==> config.mk <==
export PLATFORM = ihp-sg13g2
export DESIGN_NAME = card_code_receiver
export DESIGN_NICKNAME = d
export VERILOG_FILES = /design/src/rtl/card_code_receiver.sv
export SDC_FILE = /design/constraint.sdc
export NUM_CORES = 1
export LEC_CHECK = 0
export BUFFER_PORTS_ARGS = -buffer_cell sg13g2_buf_2
export CELL_PAD_IN_SITES_DETAIL_PLACEMENT = 0
export CELL_PAD_IN_SITES_GLOBAL_PLACEMENT = 1
export CORE_MARGIN = 35
export CORE_UTILIZATION = 46
export DETAILED_ROUTE_END_ITERATION = 12
export PLACE_DENSITY_LB_ADDON = 0.1
export SETUP_SLACK_MARGIN = 0.15
export SYNTH_ARGS = -nofsm -noshare
export SYNTH_HDL_FRONTEND = slang
export SYNTH_SLANG_ARGS = --single-unit
==> constraint.sdc <==
create_clock -name clk -period 1.6 [get_ports clk]
set_input_delay 0.08 -clock clk [delete_from_list [all_inputs] [get_ports clk]]
set_output_delay 0.08 -clock clk [all_outputs]
set_load 0.02 [all_outputs]
==> src/rtl/card_code_receiver.sv <==
// card_code_receiver: deserialises reader frames (header nibble, code nibble,
// optional even-parity bit), enforces an inter-bit timeout, and emits a
// one-cycle accept or reject strobe with a saturating reject counter.
// Optional feature macro: CARD_PARITY_EN (adds a 9th even-parity bit).
module card_code_receiver #(
    parameter logic [3:0]  HEADER  = 4'hA,
    parameter int unsigned TIMEOUT = 16
) (
    input  logic       clk,
    input  logic       rset,
    input  logic       card_bit,
    input  logic       card_bit_valid,
    input  logic       door_busy,
    output logic       validate_code,
    output logic [3:0] access_code,
    output logic       frame_error,
    output logic [2:0] err_code,
    output logic       rx_busy,
    output logic [7:0] reject_cnt
);

`ifdef CARD_PARITY_EN
    localparam int unsigned FRAME_LEN = 9;
`else
    localparam int unsigned FRAME_LEN = 8;
`endif

    localparam logic [3:0] LAST_CNT = 4'(FRAME_LEN);
    localparam logic [7:0] GAP_MAX  = 8'(TIMEOUT);

    localparam logic [2:0] ERR_HEADER  = 3'd1;
    localparam logic [2:0] ERR_PARITY  = 3'd2;
    localparam logic [2:0] ERR_TIMEOUT = 3'd3;
    localparam logic [2:0] ERR_DOOR    = 3'd4;

    typedef enum logic [1:0] {
        IDLE = 2'd0,
        RECV = 2'd1,
        DONE = 2'd2
    } state_t;

    state_t               state, state_n;
    logic [FRAME_LEN-1:0] shreg, shreg_n;
    logic [3:0]           bit_cnt, bit_cnt_n;
    logic [7:0]           gap_cnt, gap_cnt_n;
    logic                 validate_n;
    logic                 error_n;
    logic [2:0]           err_n;
    logic [3:0]           access_n;

    logic [3:0]           rx_header;
    logic [3:0]           rx_code;
    logic                 parity_bad;

    assign rx_header = shreg[FRAME_LEN-1 -: 4];
    assign rx_code   = shreg[FRAME_LEN-5 -: 4];

`ifdef CARD_PARITY_EN
    // Even parity over all nine received bits.
    assign parity_bad = ^shreg;
`else
    assign parity_bad = 1'b0;
`endif

    // State register.
    always_ff @(posedge clk or negedge rset) begin
        if (!rset) begin
            state <= IDLE;
        end else begin
            state <= state_n;
        end
    end

    // Next-state, datapath and next-output decode.
    always_comb begin
        state_n    = state;
        shreg_n    = shreg;
        bit_cnt_n  = bit_cnt;
        gap_cnt_n  = gap_cnt;
        validate_n = 1'b0;
        error_n    = 1'b0;
        err_n      = '0;
        access_n   = access_code;

        case (state)
            IDLE: begin
                if (card_bit_valid) begin
                    shreg_n   = {{(FRAME_LEN-1){1'b0}}, card_bit};
                    bit_cnt_n = 4'd1;
                    gap_cnt_n = '0;
                    state_n   = RECV;
                end
            end
            RECV: begin
                if (card_bit_valid) begin
                    shreg_n   = {shreg[FRAME_LEN-2:0], card_bit};
                    bit_cnt_n = bit_cnt + 4'd1;
                    gap_cnt_n = '0;
                    if (bit_cnt + 4'd1 == LAST_CNT) begin
                        state_n = DONE;
                    end
                end else if (gap_cnt == GAP_MAX) begin
                    error_n   = 1'b1;
                    err_n     = ERR_TIMEOUT;
                    shreg_n   = '0;
                    bit_cnt_n = '0;
                    gap_cnt_n = '0;
                    state_n   = IDLE;
                end else begin
                    gap_cnt_n = gap_cnt + 8'd1;
                end
            end
            DONE: begin
                shreg_n   = '0;
                bit_cnt_n = '0;
                gap_cnt_n = '0;
                state_n   = IDLE;
                if (rx_header != HEADER) begin
                    error_n = 1'b1;
                    err_n   = ERR_HEADER;
                end else if (parity_bad) begin
                    error_n = 1'b1;
                    err_n   = ERR_PARITY;
                end else if (door_busy) begin
                    error_n = 1'b1;
                    err_n   = ERR_DOOR;
                end else begin
                    validate_n = 1'b1;
                    access_n   = rx_code;
                end
            end
            default: begin
                shreg_n   = '0;
                bit_cnt_n = '0;
                gap_cnt_n = '0;
                state_n   = IDLE;
            end
        endcase
    end

    // Datapath registers and registered outputs.
    always_ff @(posedge clk or negedge rset) begin
        if (!rset) begin
            shreg         <= '0;
            bit_cnt       <= '0;
            gap_cnt       <= '0;
            validate_code <= 1'b0;
            access_code   <= '0;
            frame_error   <= 1'b0;
            err_code      <= '0;
            rx_busy       <= 1'b0;
            reject_cnt    <= '0;
        end else begin
            shreg         <= shreg_n;
            bit_cnt       <= bit_cnt_n;
            gap_cnt       <= gap_cnt_n;
            validate_code <= validate_n;
            access_code   <= access_n;
            frame_error   <= error_n;
            err_code      <= err_n;
            rx_busy       <= (state_n == RECV) || (state_n == DONE);
            if (error_n && (reject_cnt != 8'hFF)) begin
                reject_cnt <= reject_cnt + 8'd1;
            end
        end
    end

endmodule

======== After elaboration in Yosys (flattened, before gate mapping) ========
Index checks and enable logic that the tools add are counted.
storage, ports and cells
  register bits after elaboration ......... 40
  input bits .............................. 5
  output and inout port bits .............. 18
  logic and storage cells ................. 60
operators by class
  add/subtract/negate cells ............... 3
  eq/ne operators ......................... 10
  muxes and demuxes ....................... 30
  bitwise operators ....................... 2
  reduce and logical (&&, ||, !) cells .... 5
operators by type and width
  cell                                                                   number
  8-bit two-way mux                                                      6
  8-bit case mux with 2 select lines                                     2
  8-bit by 1-bit adder with 8-bit output, second input constant          2
  2-bit two-way mux                                                      6
  4-bit two-way mux                                                      3
  8-bit by 5-bit equality test with 1-bit output, second input constant  1
  8-bit != test, second input constant                                   1
  4-bit case mux with 2 select lines                                     1
  1-bit two-way mux                                                      7
  3-bit two-way mux                                                      2
  3-bit case mux with 2 select lines                                     1
  4-bit by 1-bit adder with 4-bit output, second input constant          1
  2-bit by 1-bit equality test with 1-bit output, second input constant  2
  2-bit equality test, second input constant                             2
  4-bit equality test, second input constant                             1
  4-bit != test, second input constant                                   1
  2-bit case mux with 2 select lines                                     1
  3-bit != test, second input constant                                   1
  3-bit AND reduction                                                    1
  2-bit zero test                                                        1
  2-bit != test, second input constant                                   1
  1-bit NOT                                                              2
  1-bit case mux with 2 select lines                                     1
  2-bit AND reduction                                                    1
  2 further kinds                                                        2

======== Depth between registers and ports, before layout ========
  depth in word-level cells ............... 7
  mapped depth ............................ 7
  mapped depth without buffers ............ 5

======== Least setup slack after synthesis ========
OpenSTA, ideal clock, no wires.
  path type ............................... register to register
  from .................................... reg gap_cnt[0]
  to ...................................... reg reject_cnt[6]
  setup time .............................. 0.122 ns
  arrival ................................. 1.117 ns
  required time ........................... 1.478 ns
  slack ................................... 0.360 ns
  cell stages (with the launch flop) ...... 7
  path buffers ............................ 1
  clock period less this slack ............ 1.240 ns
  cell sequence ........................... dfrbpq_1 or4_1 nor4_2 a22oi_1 buf_4 nor3_2 mux2_1
on the way
  word-level cells in the longest chain between the ends .. 5
ends and longest elaborated chain
  item                                            line  text
  from (decl)                                     45    logic [7:0] gap_cnt, gap_cnt_n;
  from (signal assigned)                          156   gap_cnt <= gap_cnt_n;
  8-bit by 5-bit equality test with 1-bit output  102   end else if (gap_cnt == GAP_MAX) begin
  1-bit two-way mux                               102
  1-bit two-way mux                               95    if (card_bit_valid) begin
  1-bit case mux with 2 select lines              85    case (state)
  1-bit logical AND                               162   if (error_n && (reject_cnt != 8'hFF)) begin
  to (signal assigned)                            163   reject_cnt <= reject_cnt + 8'd1;
  to (decl)                                       19    output logic [7:0] reject_cnt
No other way between the ends.
A chain may end at the register's enable or synchronous reset.

======== Worst setup path in the final report ========
  from .................................... reg gap_cnt[0]
  to ...................................... reg bit_cnt[2]
on the way
  word-level cells in the longest chain between the ends .. 3
ends and longest elaborated chain
  item                                            line  text
  8-bit by 5-bit equality test with 1-bit output  102
  3-bit != test (no line)                         -
  2-bit AND reduction (no line)                   -
  to (signal assigned)                            155   bit_cnt <= bit_cnt_n;
  to (decl)                                       44    logic [3:0] bit_cnt, bit_cnt_n;
No other way between the ends.

==> results by group <==
Clock network
  • CTS tree: done
  • Clk buf depth: 2
  • Setup bufs post-CTS: 0
  • Cts hold-fix bufs: 0
  • Clock buffer count from CTS: 9
  • Clock sink count: 40
  • Clock-pin slew on the worst setup and hold paths: ~0.040 ns
  • CTS Root Cell: buf_4
  • Worst skew pair latency: 0.22 ns
  • H-tree depth: 3

Floorplanning
  • Cell Rows: 21
  • I/O pin count: 23
  • Initial Util: just under 50%
  • Number of tapcells: 0
  • Core ar.: 0.00659 sq mm
  • Die width: ~150 um
  • Chip height: approximately 150 um
  • Die area: 0.0235 sq mm

Global route
  • Overflow after GRT: 0
  • Overall routing resource usage: under 10%
  • First-pass GRT wire length: around 8000 um
  • Vias in the first global route: between 1000 and 1500
  • Pin count of the biggest net entering global routing: 9
  • Initial antenna violation count: 0

Logic synthesis
  • Synth warnings: 1
  • Area contributors post-synth: dfrbpq_1 61%, mux2_1 4.5%, nor2_1 3.9%, a22oi_1 3.7%, inv_1 2.7%
  • Synth Net Count: between 150 and 200
  • Sequential share of the synthesized area: between 60% and 70%
  • Gate Count Post-Synth: ~170
  • Mean area per synthesized cell: just under 20 sq um
  • Area leader, netlist: dfrbpq_1
  • Top-area cell type share of the netlist area: 61.3%
  • Yosys cell types: 26
  • Cell area after synthesis: around 0.0032 sq mm
  • FF+latch count, synth: 40

Routing
  • Routed Antenna Nets: 0
  • DR pass1 iterations: 4
  • Initial drt markers: a little over 60
  • Routed length per instance: around 25 um
  • Post-Route WL: 5080 um
  • Vias per cell: slightly above 6
  • Post-route DRC violation count: 0
  • Vias: approximately 1200

Critical path
  • CP arrival: between 1 and 1.5 ns
  • Endpoint type of the worst setup path: flip-flop
  • Setup Crit Path Kind: reg2reg
  • CP Max Fanout: 8
  • CP Launch Type: flip-flop
  • Critical Path RT: 1.70 ns

Layout
  • Area Overhead vs Synth: 11.3%
  • Final design area excluding fillers: ~0.0036 sq mm
  • Share of cells above drive strength 1: between 10% and 20%
  • Fill cell count: between 300 and 400
  • Final nets: 209
  • Number of inserted diodes: 0

Pwr
  • Sw Ratio: 19.5%
  • Sw Pwr: 0.000453 W
  • PD cells: ~650 mW/mm^2
  • Combinational power share: a little over a tenth
  • Max VDD drop: 4300 uV
  • Tot Pwr: around 0.0023 W
  • Part of the power in registers: between 70% and 80%
  • Internal Pwr Total: about 0.0019 W
  • Clk pwr share: a little under a fifth
  • Static leakage: between 200 and 250 nW

STA
  • RSZ-0062 raised after global routing: no
  • Min Tclk post-route: roughly 1.3 ns
  • Setup TNS: 0 ns
  • Fmax: around 0.76 GHz
  • Worst slew pin tran: between 0.4 and 0.5 ns
  • Min Hold Slack: between 0.03 and 0.04 ns
  • Post-Route Skew: approximately 0.0040 ns
  • Period utilisation layout: between 80 and 90%
  • Final Setup Violations: 0
  • Fin worst setup slack: 0.279 ns
  • Final Max Tran Viols: 0
  • Rel. slew slack: 83.8%
  • Max-fanout violation count: 0
  • Final hold vios: 0

Placed design
  • I/O Buffers: 22
  • Placed Area: roughly 0.0034 sq mm
  • Post-DP HPWL: about 4000 um
  • GPL Wtd Cong: 0.486
  • Post-place setup slack: between 0.2 and 0.3 ns

Run
  • Max_cap viols: 0

Hold path
  • Min-Delay Path Class: in2reg

Outcome
  • Run status: finished, final reports clean
==> cell usage in the layout, fill, tap and decap left out, types with 8 or more instances in the layout <==
cell / netlist / final
dfrbpq_1: 40 / 40
buf_2: 1 / 24
nor2_1: 17 / 17
inv_1: 16 / 16
a22oi_1: 11 / 11
nand3_1: 9 / 9
nand2_1: 9 / 9
buf_4: 1 / 9
o21ai_1: 8 / 8
mux2_1: 8 / 8
buf_1: 3 / 8
==> sequential cells by signal (all words and copies together), names as in the netlist <==
name and cells:
validate_code 1, reject_cnt 8, err_code 3, state 2, bit_cnt 4, rx_busy 1, access_code 4, shreg 8
gap_cnt 8, frame_error 1
==> worst paths after layout <==
| check | start | endpoint | slack, ns | cells after the start |
|---|---|---|---|---|
| min | door_busy | err_code[2] | 0.04 | 3 |
| min reg2reg | bit_cnt[3] | state[1] | 0.31 | 1 |
| max | gap_cnt[0] | bit_cnt[2] | 0.28 | 7 |
| max reg2reg | gap_cnt[0] | bit_cnt[2] | 0.28 | 7 |
| max in group asynchronous | rset | err_code[1] | 1.04 | 3 |
| min in group asynchronous | rset | bit_cnt[1] | 0.10 | 1 |
==> synthesized netlist by cell type, drive strengths merged <==
| master | n |
|---|---|
| inv | 16 |
| a21oi | 4 |
| dfrbpq | 40 |
| nand2b | 5 |
| or4 | 1 |
| or2 | 2 |
| xnor2 | 5 |
| mux2 | 8 |
| a22oi | 11 |
| nand3 | 9 |
| and2 | 2 |
| nor4 | 1 |
| nand2 | 9 |
| o21ai | 8 |
| a21o | 4 |
| buf | 5 |
| nor2 | 17 |
| nand3b | 3 |
| nor2b | 2 |
| nor3 | 7 |
| xor2 | 4 |
| nand4 | 2 |
| and3 | 1 |
==> layer usage <==
metal	routed length [um]	share of wire, %	global-route usage [%]
Metal5	0	0	0
Metal4	42	0.83	0
Metal3	2310	45	5.00
Metal2	2730	54	7.21
==> critical path, stage by stage (launching register included) <==
cell	delay [ns]
dfrbpq_1	0.23
or4_1	0.22
nor4_2	0.11
buf_1	0.16
a21oi_1	0.15
buf_2	0.15
o21ai_1	0.12
o21ai_1	0.06
==> power groups by stage <==
stage                     registers (W)  clock network, W  logic [W]
after floorplan                 0.00165                 0   0.000172
after global placement          0.00167                 0   0.000238
after detailed placement        0.00167                 0   0.000243
after CTS                       0.00166          0.000436   0.000245
after global routing            0.00167          0.000478   0.000273
final                           0.00166          0.000420   0.000241
==> layout make-up <==
cell class / instances / area (sq um) / share of cell area (%)
flip-flops and latches: 40 / 1960 / 55.1
multi-input cells: 105 / 1100 / 31.1
repair buffers: 32 / 276 / 7.75
clock buffers: 9 / 131 / 3.67
inverters: 16 / 87.1 / 2.45
==> kinds of logic (layout without fill, tap and decap cells) <==
group / after synthesis / count (layout) / share of synthesized area (%)
and+or+nand+nor: 61 / 61 / 17.2
DFF: 40 / 40 / 61.3
AOI/OAI and AO/OA: 27 / 27 / 8.73
buffers and inverters: 21 / 57 / 4.14
xor gates and xnor gates: 9 / 9 / 4.09
muxes: 8 / 8 / 4.54
==> metrics by stage <==
stage	std cells	util [%]
after floorplan	166	-
after global placement	193	52.0
after detailed placement	193	52.0
after CTS	202	53.9
after global routing	202	54.0
final	202	54.0
==> repair_timing <==
action                                  in CTS  in global routing
endpoints found under the setup margin       0                  1
hold endpoints to repair                     0                  0
gates resized for setup                      0                  1
(Power assumes the default switching activity.)
